## config.mk

```make
export PLATFORM = ihp-sg13g2
export DESIGN_NAME = srt2_control_unit
export DESIGN_NICKNAME = d
export VERILOG_FILES = /design/src/rtl/srt2_control_unit.sv
export SDC_FILE = /design/constraint.sdc
export NUM_CORES = 1
export LEC_CHECK = 0
export BUFFER_PORTS_ARGS = -buffer_cell sg13g2_buf_2
export CAP_MARGIN = 20
export CELL_PAD_IN_SITES_DETAIL_PLACEMENT = 1
export CELL_PAD_IN_SITES_GLOBAL_PLACEMENT = 1
export CORE_AREA = 18 18 81 84
export DETAILED_ROUTE_END_ITERATION = 7
export DIE_AREA = 0 0 99 102
export GPL_TIMING_DRIVEN = 1
export PLACE_DENSITY_LB_ADDON = 0.1
export SETUP_SLACK_MARGIN = 0.05
export SYNTH_ARGS = -nofsm -noshare
export SYNTH_HDL_FRONTEND = slang
export SYNTH_SLANG_ARGS = --single-unit
```

## constraint.sdc

```tcl
create_clock -name clk -period 1.9 [get_ports clk]
set_input_delay 0.38 -clock clk [delete_from_list [all_inputs] [get_ports clk]]
set_output_delay 0.38 -clock clk [all_outputs]
set_load 0.01 [all_outputs]
```

## src/rtl/srt2_control_unit.sv

```systemverilog
// Moore control FSM for the 8-bit SRT radix-2 divider: drives c[13:0], busy and done.
// Optional divide-by-zero abort is enabled by defining SRT2_CU_DIV0_EN (adds err output).
module srt2_control_unit #(
  parameter int ITER = 8
) (
  input  logic        clk,
  input  logic        rst_b,
  input  logic        start,
  input  logic        cnt1,
  input  logic [2:0]  cnt2,
  input  logic        m7,
  input  logic [2:0]  ctrl_bits,
  output logic [13:0] c,
  output logic        busy,
`ifdef SRT2_CU_DIV0_EN
  output logic        err,
`endif
  output logic        done
);

  // ITER=8 truncates to 0, matching the datapath counter wrapping after 8 increments.
  localparam logic [2:0] ITER_CNT = 3'(ITER);

  typedef enum logic [4:0] {
    S_IDLE, S_LOAD1, S_LOAD2, S_NORM, S_NORM_CHK, S_SELECT, S_SHIFT, S_ADDSUB,
    S_COUNT, S_CNT_CHK, S_CORR_CHK, S_CORRECT, S_FINAL, S_DENORM, S_OUT1, S_OUT2,
    S_DONE
  } state_t;

  typedef enum logic [1:0] {DIG_ZERO, DIG_POS, DIG_NEG} digit_t;

  state_t state_q, state_d;
  digit_t digit_q, digit_d;

`ifdef SRT2_CU_DIV0_EN
  logic err_q, err_d;
`else
  logic unused_m7;
  assign unused_m7 = m7;
`endif

  always_ff @(posedge clk) begin
    if (rst_b) begin
      state_q <= S_IDLE;
      digit_q <= DIG_ZERO;
`ifdef SRT2_CU_DIV0_EN
      err_q   <= 1'b0;
`endif
    end else begin
      state_q <= state_d;
      digit_q <= digit_d;
`ifdef SRT2_CU_DIV0_EN
      err_q   <= err_d;
`endif
    end
  end

  always_comb begin
    state_d = state_q;
    digit_d = digit_q;
`ifdef SRT2_CU_DIV0_EN
    err_d   = err_q;
`endif
    case (state_q)
      S_IDLE: begin
        if (start) begin
          state_d = S_LOAD1;
`ifdef SRT2_CU_DIV0_EN
          err_d   = 1'b0;
`endif
        end
      end
      S_LOAD1:    state_d = S_LOAD2;
      S_LOAD2:    state_d = S_NORM;
      S_NORM:     state_d = S_NORM_CHK;
      S_NORM_CHK: begin
        state_d = S_SELECT;
`ifdef SRT2_CU_DIV0_EN
        if (!m7) begin
          state_d = S_DONE;
          err_d   = 1'b1;
        end
`endif
      end
      S_SELECT: begin
        case (ctrl_bits)
          3'b001, 3'b010, 3'b011: digit_d = DIG_POS;
          3'b100, 3'b101, 3'b110: digit_d = DIG_NEG;
          default:                digit_d = DIG_ZERO;
        endcase
        state_d = S_SHIFT;
      end
      S_SHIFT:    state_d = (digit_q == DIG_ZERO) ? S_COUNT : S_ADDSUB;
      S_ADDSUB:   state_d = S_COUNT;
      S_COUNT:    state_d = S_CNT_CHK;
      S_CNT_CHK:  state_d = (cnt2 == ITER_CNT) ? S_CORR_CHK : S_SELECT;
      S_CORR_CHK: state_d = ctrl_bits[2] ? S_CORRECT : S_FINAL;
      S_CORRECT:  state_d = S_FINAL;
      S_FINAL:    state_d = cnt1 ? S_DENORM : S_OUT1;
      S_DENORM:   state_d = S_OUT1;
      S_OUT1:     state_d = S_OUT2;
      S_OUT2:     state_d = S_DONE;
      S_DONE:     state_d = S_IDLE;
      default:    state_d = S_IDLE;
    endcase
  end

  always_comb begin
    c    = '0;
    busy = 1'b1;
    done = 1'b0;
    case (state_q)
      S_IDLE:    busy = 1'b0;
      S_LOAD1:   c[0] = 1'b1;
      S_LOAD2:   c[1] = 1'b1;
      S_NORM:    c[2] = 1'b1;
      S_SHIFT: begin
        c[3] = 1'b1;
        c[4] = (digit_q == DIG_POS);
        c[5] = (digit_q == DIG_NEG);
      end
      S_ADDSUB: begin
        c[6] = 1'b1;
        c[7] = (digit_q == DIG_POS);
      end
      S_COUNT:   c[8]  = 1'b1;
      S_CORRECT: c[9]  = 1'b1;
      S_FINAL:   c[10] = 1'b1;
      S_DENORM:  c[11] = 1'b1;
      S_OUT1:    c[12] = 1'b1;
      S_OUT2:    c[13] = 1'b1;
      S_DONE:    done  = 1'b1;
      default:   ;
    endcase
  end

`ifdef SRT2_CU_DIV0_EN
  assign err = err_q;
`endif

endmodule

```

==> After elaboration in Yosys (flattened, before gate mapping) <==
Index checks and enable logic that the tools add are counted.
{ "op_classes": {"n_reduce_logical": 5, "mux": 20, "n_eq_ne": 25} }
{ "ops": {"columns": ["operator", "count"], "rows": [
  ["one-hot mux 5 bit (16 select lines)", 1],
  ["== test 5 x 4 -> 1 bit (second input constant)", 8],
  ["== test 5 x 3 -> 1 bit (second input constant)", 4],
  ["two-way mux 1 bit", 11],
  ["== test 5 x 2 -> 1 bit (second input constant)", 2],
  ["== test 3 bit (second input constant)", 3],
  ["two-way mux 4 bit", 2],
  ["== test 3 x 2 -> 1 bit (second input constant)", 2],
  ["two-way mux 3 bit", 2],
  ["OR reduction 3 bit", 2],
  ["== test 5 x 1 -> 1 bit (second input constant)", 1],
  ["== test 5 bit (second input constant)", 1],
  ["zero test 5 bit", 1],
  ["two-way mux 5 bit", 1],
  ["two-way mux 2 bit", 2],
  ["one-hot mux 2 bit (2 select lines)", 1],
  ["== test 3 x 1 -> 1 bit (second input constant)", 1],
  ["zero test 3 bit", 1],
  ["== test 2 x 1 -> 1 bit (second input constant)", 1],
  ["== test 2 bit (second input constant)", 1],
  ["zero test 2 bit", 1],
  ["!= test 2 bit (second input constant)", 1]
]} }
{ "word_totals": {"regBits": 7, "wordCells": 52} }

==> Longest topological paths before layout <==
Gate-level depths: netlist of run 1.
{ "depth": {"depth_word": 3, "depth_mapped": 5, "mapped_depth_nobuf": 4} }

==> Worst setup path before layout of run 1 <==
No wires, ideal clock.
{ "synth_path": {"kind": "reg2out", "from": "register state_q[0]", "to": "output c[7]", "required_ns": 1.520, "t_arrival_ns": 0.678, "setup_slack_ns": 0.842, "stages_incl_launch_ff": 5, "path_cell_list": "dfrbpq_1 -> buf_8 -> nand2_1 -> nand2b_1 -> nor3_1"} }
{ "synth_via": {"elab_chain_cells": 2} }
{ "synth_lines": {"columns": ["element", "line", "source"], "rows": [
  ["start, declared", "32", "state_t state_q, state_d;"],
  ["start signal, assigned", "50", "state_q <= state_d;"],
  ["== test 5 x 3 -> 1 bit", "112", "case (state_q)"],
  ["two-way mux 2 bit", "112", null],
  ["end, declared", "13", "output logic [13:0] c,"]
]} }
No other way between the ends.

==> Final worst setup path of run 1 <==
Ends and elaborated chain as after synthesis.

==> run_results.csv, run 1 <==
group,metric,value,unit
global_routing,overflow,0,
worst_setup_path,crit_required,1520,ps
die,fp.dieArea,10100,sq um
global_routing,first_global_vias,698,
worst_setup_path,crit_path_start_kind,"flip-flop",
synth,synth_warnings,1,
global_routing,grt_max_degree,9,
cts,cts-resized-gates,0,
cts,cts_tree,"done",
route,drc,0,
route,first_iter_violations,50,
timing,timing.final.crit_share,79.35,%
cts,clk_pin_slew,50,ps
cells_and_area,layout.nets,133,
timing,setup_viol,0,
synth,synth_area_leaders,"dfrbpq_1 (31%), nor2_1 (7.8%), buf_8 (6.4%)",
route,routed_wl,2.821,mm
die,core_area,4010,sq um
synth,synth_area,1112,sq um
place,place_ws,552.0,ps
worst_setup_path,worstPathMaxFanout,8,
timing,fmaxAchievable,0.6633,GHz
outcome,status,"completed",
synth,syn-instance-count,86,
hold_path,min_path_type,"reg2reg",
synth,synthFlopType,"dfrbpq_1",
power_and_ir_drop,peakVddDrop,0.002003,V
place,io_buffers,25,
synth,synth_top_cell_area_share,30.83,%
cts,h-tree-depth,1,
route,drt-vias-per-instance,5.281,
route,vias,639,
cts,postCtsSetupBuffers,0,
die,ios,27,
timing,rsz0062_at_grt,"no",
synth,ys_seq_area_share,30.83,%
place,gp_congestion,0.4414,
power_and_ir_drop,p_per_area,302.3,nW/um^2
global_routing,grt_usage,4.099,%
timing,worstMarginPinSlew,184.0,ps
die,die_height,102,um
die,taps,0,
die,dieWidth,99,um
worst_setup_path,worstPathArrival,1130,ps
die,fp-row-count,17,
synth,ys_ff_latch,7,
timing,drv_fanout,0,
timing,fin_ws,392.4,ps
cells_and_area,n_fill_cell,327,
route,ant_nets,0,
cts,numCtsBuffers,3,
timing,fin_crit,1508,ps
cts,clk_path_buf_depth,2,
synth,syn_avg_cell_area,12.93,sq um
timing,skew,0.8902,ps
route,wl_per_cell,23.31,um
die,start_util,27.74,%
timing,drv_slew,0,
global_routing,grt_pass1_wl,4.579,mm
timing,finalSetupTns,0,ps
timing,finalHoldViolCount,0,
cells_and_area,syn2layout_area_growth,22.84,%
cts,worstSkewPairLatency,150,ps
flow_run,maxCapViolations,0,
synth,yosys.cell_types.count,26,
synth,synth.most_common_cell,"nor2_1",
timing,max_slew_margin,92.66,%
cts,root_buffer,"buf_2",
route,first_pass_iters,4,
cts,cts_sinks,7,
cells_and_area,num_antenna_cells,0,
place,dp_hpwl,2.376,mm
synth,yosysTopAreaCell,"dfrbpq_1",
global_routing,antenna_found_initial,0,
power_and_ir_drop,p_leak,154.3,nW
cells_and_area,drive_above_1_share,28.93,%
worst_setup_path,critPathKind,"reg2out",
worst_setup_path,endpoint_kind,"output pin",
cts,cts_hold_buf,0,
synth,synth_commonest_cells,"nor2_1 (12), a21oi_1 (7), dfrbpq_1 (7)",
## final timing paths
path / start / to / slack [ps] / cells past startpoint
max: state_q[0]$_SDFFE_PP0P_ / c[7] / 390 / 5
min: digit_q[1]$_SDFFE_PP0P_ / digit_q[1]$_SDFFE_PP0P_ / 350 / 2
max reg2reg: state_q[1]$_SDFFE_PP0P_ / state_q[3]$_SDFFE_PP0P_ / 840 / 5
min reg2reg: digit_q[1]$_SDFFE_PP0P_ / digit_q[1]$_SDFFE_PP0P_ / 350 / 2
## critical path, stage by stage, from the launching register on
cell and delay, ps:
dfrbpq_1 270, buf_1 150, nand2_1 90, nand2b_1 210, nor3_1 150, buf_2 110
## cell families (layout without fill, tap and decap cells)
| family | after synthesis | after routing | synth area share, % |
|---|---|---|---|
| DFF | 7 | 7 | 30.83 |
| AOI/OAI and AO/OA | 15 | 15 | 12.56 |
| and+or+nand+nor | 56 | 56 | 47.47 |
| other | 1 | 7 | 0.6526 |
| buffers and inverters | 7 | 36 | 8.483 |
## sequential cells by signal (all words and copies together) (netlist names)
| name | cells |
|---|---|
| digit_q | 2 |
| state_q | 5 |
## layout make-up
type                       count  area (sq um)  share of cell area (%)
inverter                       3         16.33                   1.195
clock buffer                   3         27.22                   1.992
timing repair buffer          29         255.8                   18.73
sequential                     7         342.9                   25.10
multi-input combinational     71         667.7                   48.87
clock inverter                 1         5.443                  0.3984
tie                            7         50.80                   3.718
## routing by layer
metal | global-route usage [%] | vias up | wire length, um
Metal1 | - | 357 | -
Metal2 | 10.30 | 278 | 1660
Metal3 | 6.466 | 4 | 1152
Metal4 | 0 | 0 | 8
Metal5 | 0 | - | 0
## cells in the final DEF (no fill, tap or decap), types with 4 or more instances in the layout
cell      Yosys  final
tiehi         1      7
buf_1         1      4
nand2b_1      5      5
nor3_1        6      6
buf_2         0     28
inv_1         3      4
dfrbpq_1      7      7
and2_1        5      5
o21ai_1       6      6
nor2b_1       6      6
nor2_1       12     12
a21oi_1       7      7
nand2_1       5      5
## per-stage QoR
stage / hold slack (ps) / power, mW / instances / instance area, sq um / utilization (%)
4_1_cts: 355.1 / 0.4160 / 121 / 1366 / 34.07
2_1_floorplan: 295.9 / 0.3131 / 92 / 1156 / -
3_5_place_dp: 344.7 / 0.3474 / 117 / 1334 / 33.26
6_report: 353.2 / 0.4130 / 121 / 1366 / 34.07
5_1_grt: 355.8 / 0.4395 / 121 / 1366 / 34.07
3_3_place_gp: 345.2 / 0.3464 / 117 / 1334 / 33.26
## power by group
part | switching [mW] | internal [mW] | total, mW
sequential | 0.0107 | 0.213 | 0.224
combinational | 0.0695 | 0.0516 | 0.121
clock | 0.0354 | 0.0328 | 0.0683
(Power assumes the default switching activity.)
==> inputs of run 2 (changes only) <==
- clock period: 1.9 -> 1.5 ns (I/O delays scaled with it)
==> run 2 against run 1 <==
  * Count of clock-buffer cells in the layout stayed put
  * Power is 25% higher
  * Combinational power is 22% higher
  * First-iteration DRC count is 12% lower
  * Global-route usage is 0.17 points lower
  * Sequential power is 28% higher
  * Setup slack worse by 170 ps
  * Core utilization stayed put
  * Register-to-register slack worse by 410 ps
  * Flip-flop and latch count stayed put
  * Largest cell class unchanged
  * Highest routed layer unchanged
==> run_results.csv, run 2 (synthesized netlist as in run 1, its figures left out) <==
group,metric,value,unit
timing,timing.final.crit_share,85.01,%
cells_and_area,largest-register,"state_q",
timing,finalSetupTns,0,ps
power_and_ir_drop,p_leak,154.7,nW
route,vias,640,
worst_setup_path,crit_required,1200,ps
cells_and_area,layout_common_cells,"buf_2 (28), nor2_1 (12), a21oi_1 (7), dfrbpq_1 (7), tiehi (7)",
worst_setup_path,critPathKind,"reg2out",
global_routing,antenna_found_initial,0,
timing,skew,4.032,ps
worst_setup_path,worstPathMaxFanout,8,
cts,cts_hold_buf,0,
route,routed_wl,2.724,mm
worst_setup_path,endpoint_kind,"output pin",
cells_and_area,largest_reg_flops,5,
cts,cts_sinks,7,
route,metal3RoutedLength,1.117,mm
worst_setup_path,critical-path-top-delay-family,"simple AND/OR/NAND/NOR gates",
route,wl_per_cell,22.51,um
global_routing,overflow,0,
global_routing,globalRoutemetal2Util,10.25,%
cells_and_area,syn2layout_area_growth,22.84,%
place,dp_hpwl,2.349,mm
cts,h-tree-depth,1,
timing,drv_slew,0,
timing,fin_crit,1275,ps
global_routing,use_metal4,0,%
cells_and_area,final_area,1366,sq um
cts,clk_pin_slew,40,ps
power_and_ir_drop,peakVddDrop,0.004342,V
route,drt-vias-per-instance,5.289,
cts,worstSkewPairLatency,150,ps
die,taps,0,
outcome,status,"completed",
global_routing,grtUsagemetal3,5.909,%
place,gp_congestion,0.4435,
worst_setup_path,reg2reg_slack,430,ps
route,routedLengthmetal2,1.600,mm
hold_path,hold_depth,2,
worst_setup_path,ff2ff_path_depth,5,
die,fp.dieArea,10100,sq um
timing,fmaxAchievable,0.7842,GHz
worst_setup_path,crit_cells,4,
die,start_util,27.74,%
global_routing,grt_max_degree,9,
cells_and_area,num_antenna_cells,0,
cells_and_area,reg_top3,"state_q (5), digit_q (2)",
global_routing,busiest_layer,"Metal2",
route,first_iter_violations,44,
cts,clk_path_buf_depth,2,
worst_setup_path,worstPathArrival,980,ps
timing,finalHoldViolCount,0,
cells_and_area,n_fill_cell,326,
cts,root_buffer,"buf_2",
cts,cts_tree,"done",
hold_path,holdPathEnd,"digit_q[0]$_SDFFE_PP0P_",
cts,cts-resized-gates,0,
worst_setup_path,crit_chain,"nand2_1 -> nand2b_1 -> nor3_1 -> buf_2",
worst_setup_path,crit_path_start_kind,"flip-flop",
global_routing,grt_pass1_wl,4.312,mm
cells_and_area,layout.nets,133,
timing,rsz0062_at_grt,"no",
power_and_ir_drop,p_per_area,378.5,nW/um^2
cells_and_area,drive_above_1_share,28.93,%
hold_path,min_path_type,"in2reg",
cells_and_area,layout_commonest_cell,"buf_2",
route,drc,0,
worst_setup_path,cp_slowest_stage_delay,270,ps
global_routing,first_global_vias,703,
cts,numCtsBuffers,3,
die,ios,27,
route,ant_nets,0,
worst_setup_path,reg2reg_to,"state_q[3]$_SDFFE_PP0P_",
cts,postCtsSetupBuffers,0,
die,fp-row-count,17,
timing,holdWs,273.0,ps
route,first_pass_iters,2,
route,metal4_length,6,um
die,dieWidth,99,um
hold_path,min_from,"rst_b",
die,die_height,102,um
die,core_area,4010,sq um
timing,setup_viol,0,
worst_setup_path,path_buf_inv,1,
place,io_buffers,25,
flow_run,maxCapViolations,0,
place,dpl-instance-area,1334,sq um
global_routing,grt_usage,3.932,%
timing,drv_fanout,0,
worst_setup_path,r2r-start,"state_q[2]$_SDFFE_PP0P_",
worst_setup_path,crit_slowest_cell,"dfrbpq_1",
timing,worstMarginPinSlew,192.5,ps
timing,max_slew_margin,92.32,%
## run 2: cell counts in the layout (fill, tap and decap cells not counted)
Identical to the previous run, type by type.
## run 2: stage by stage
step / cells / setup WS (ps) / util [%] / power (mW)
after floorplan: 92 / 521.7 / - / 0.3966
after global placement: 117 / 390.0 / 33.26 / 0.4383
after detailed placement: 117 / 373.5 / 33.26 / 0.4397
after CTS: 121 / 200.7 / 34.07 / 0.5206
after global routing: 121 / 99.09 / 34.07 / 0.5478
final: 121 / 224.8 / 34.07 / 0.5171
## run 2: worst reg2reg max path, delay by kind of cell (launching register included)
family	cells	stage delay, ps
flip-flops	1	270
AND/OR/NAND/NOR	4	500
buffers and inverters	1	160
## run 2: worst max-delay path by stage
| stage | startpoint | end | slack [ps] |
|---|---|---|---|
| global route | state_q[0]$_SDFFE_PP0P_ | c[7] | 100 |
| global placement | state_q[0]$_SDFFE_PP0P_ | c[7] | 390 |
| floorplan | state_q[0]$_SDFFE_PP0P_ | c[7] | 520 |
| finish | state_q[0]$_SDFFE_PP0P_ | c[7] | 220 |
| CTS | state_q[0]$_SDFFE_PP0P_ | c[7] | 200 |
| detailed placement | state_q[0]$_SDFFE_PP0P_ | c[7] | 370 |
## run 2: power by group
| part | switching [mW] | internal, mW |
|---|---|---|
| clock | 0.0407 | 0.0414 |
| combinational | 0.0824 | 0.0654 |
| sequential | 0.0169 | 0.270 |
## run 2: routing by layer
| layer | share of wire, % | vias up |
|---|---|---|
| Metal1 | - | 358 |
| Metal2 | 59 | 280 |
| Metal3 | 41 | 2 |
| Metal4 | 0.22 | 0 |
| Metal5 | 0 | - |
## run 2: layout make-up
type	count	area (sq um)	share of cell area, %
clock inverter	1	5.443	0.3984
clock buffer	3	27.22	1.992
multi-input combinational	71	667.7	48.87
sequential	7	342.9	25.10
tie	7	50.80	3.718
inverter	3	16.33	1.195
timing repair buffer	29	255.8	18.73
==> inputs of run 3 (changes only) <==
- clock period: 1.5 -> 1.6 ns (I/O delays scaled with it)
==> run 3 against run 2 <==
  * Sequential share of layout area is the same
  * Largest power group unchanged
  * Global-route usage decreased by 0.073 points
  * Combinational power barely moved
  * Register-to-register slack gained 100 ps
  * Critical path type unchanged
  * Clock power fell by 5.6%
  * Non-clock buffer count stayed put
  * First-iteration DRC count decreased by 36%
  * Clock skew fell by 2.3 ps
  * Worst hold slack better by 24 ps
  * Critical path depth is 1 higher
  * Cell count did not move
==> run_results.csv, run 3 (synthesized netlist as in run 1, its figures left out) <==
group,metric,value,unit
global_routing,antenna_found_initial,0,
route,wl_per_cell,23.12,um
die,dieWidth,99,um
worst_setup_path,worstPathArrival,960,ps
hold_path,hold_depth,2,
cts,cts-resized-gates,0,
timing,fmaxAchievable,0.7811,GHz
route,first_pass_iters,4,
worst_setup_path,reg2reg_slack,530,ps
die,core_area,4010,sq um
cells_and_area,drive_above_1_share,28.93,%
die,die_height,102,um
timing,drv_slew,0,
timing,worstMarginPinSlew,182.2,ps
timing,skew,1.729,ps
hold_path,min_path_type,"in2reg",
place,dp_hpwl,2.379,mm
cts,cts_hold_buf,0,
timing,fin_crit,1280,ps
cells_and_area,largest_reg_flops,5,
route,drt-vias-per-instance,5.289,
global_routing,grt_pass1_wl,4.154,mm
die,ios,27,
route,ant_nets,0,
cts,worstSkewPairLatency,150,ps
cts,clk_pin_slew,40,ps
power_and_ir_drop,p_leak,157.9,nW
cts,cts_tree,"done",
cells_and_area,largest-register,"state_q",
cells_and_area,layout_commonest_cell,"buf_2",
outcome,status,"completed",
die,taps,0,
cts,cts_sinks,7,
cells_and_area,num_antenna_cells,0,
hold_path,min_from,"rst_b",
route,metal3RoutedLength,1.141,mm
cts,clk_path_buf_depth,2,
cells_and_area,syn2layout_area_growth,22.84,%
timing,max_slew_margin,92.73,%
worst_setup_path,endpoint_kind,"output pin",
cells_and_area,n_fill_cell,317,
place,io_buffers,25,
power_and_ir_drop,p_per_area,356.9,nW/um^2
hold_path,holdPathEnd,"digit_q[0]$_SDFFE_PP0P_",
route,topRoutingLayerUsed,"Metal3",
cells_and_area,reg_top3,"state_q (5), digit_q (2)",
route,vias,640,
die,fp-row-count,17,
worst_setup_path,reg2reg_to,"state_q[3]$_SDFFE_PP0P_",
route,routed_wl,2.798,mm
global_routing,overflow,0,
route,drc,0,
worst_setup_path,r2r-start,"state_q[2]$_SDFFE_PP0P_",
global_routing,grt_usage,3.859,%
timing,setup_viol,0,
cells_and_area,layout_common_cells,"buf_2 (28), nor2_1 (12), a21oi_1 (7), dfrbpq_1 (7), tiehi (7)",
place,place_ws,486.1,ps
place,gp_congestion,0.4436,
global_routing,first_global_vias,667,
timing,rsz0062_at_grt,"no",
power_and_ir_drop,finalPower,487.7,uW
worst_setup_path,crit_path_start_kind,"flip-flop",
global_routing,grt_max_degree,9,
timing,fin_ws,319.8,ps
die,start_util,27.74,%
worst_setup_path,worstPathMaxFanout,5,
route,metal4_length,0,um
cts,postCtsSetupBuffers,0,
power_and_ir_drop,peakVddDrop,0.005201,V
worst_setup_path,critPathKind,"reg2out",
cts,h-tree-depth,1,
flow_run,maxCapViolations,0,
route,first_iter_violations,28,
worst_setup_path,ff2ff_path_depth,5,
timing,timing.final.crit_share,80.01,%
cts,numCtsBuffers,3,
timing,finalHoldViolCount,0,
cts,root_buffer,"buf_2",
timing,finalSetupTns,0,ps
route,routedLengthmetal2,1.656,mm
timing,drv_fanout,0,
worst_setup_path,crit_required,1280,ps
cells_and_area,layout.nets,133,
die,fp.dieArea,10100,sq um
-- run 3: cell counts in the layout (fill, tap and decap cells not counted) --
Identical to the previous run, type by type.
-- run 3: how the worst max path moves through the flow --
stage / slack, ps / to / start / depth (start not counted)
5_1_grt: 190 / c[11] / state_q[1]$_SDFFE_PP0P_ / 5
3_5_place_dp: 490 / c[11] / state_q[1]$_SDFFE_PP0P_ / 5
2_1_floorplan: 600 / c[7] / state_q[0]$_SDFFE_PP0P_ / 4
3_3_place_gp: 510 / c[13] / state_q[3]$_SDFFE_PP0P_ / 4
4_1_cts: 310 / c[11] / state_q[1]$_SDFFE_PP0P_ / 5
6_report: 320 / c[11] / state_q[1]$_SDFFE_PP0P_ / 5
-- run 3: area by class of cell --
type	count	area [sq um]	share of cell area (%)
Timing Repair Buffer	29	255.8	18.73
Sequential cell	7	342.9	25.10
Tie cell	7	50.80	3.718
Multi-Input combinational cell	71	667.7	48.87
Clock inverter	1	5.443	0.3984
Clock buffer	3	27.22	1.992
Inverter	3	16.33	1.195
-- run 3: through the flow --
step	cell area (sq um)	utilization, %	cells	hold WS [ps]
after global placement	1334	33.26	117	337.1
after global routing	1366	34.07	121	298.9
final	1366	34.07	121	296.9
after detailed placement	1334	33.26	117	331.2
after floorplan	1156	-	92	295.9
after CTS	1366	34.07	121	302.8
-- run 3: critical path, cell delays in order (launching register included) --
cell	delay, ps
dfrbpq_1	220
buf_1	140
nor2_2	100
nand2_1	160
nor2_1	90
buf_2	100
-- run 3: report_power, final --
part	internal [mW]	switching, mW
logic	0.0613	0.0837
registers	0.253	0.0118
clock network	0.0388	0.0386
-- run 3: metal layers --
layer	GRT usage, %	vias up
Metal1	-	358
Metal2	10.25	282
Metal3	5.648	0
Metal4	0	0
Metal5	0	-
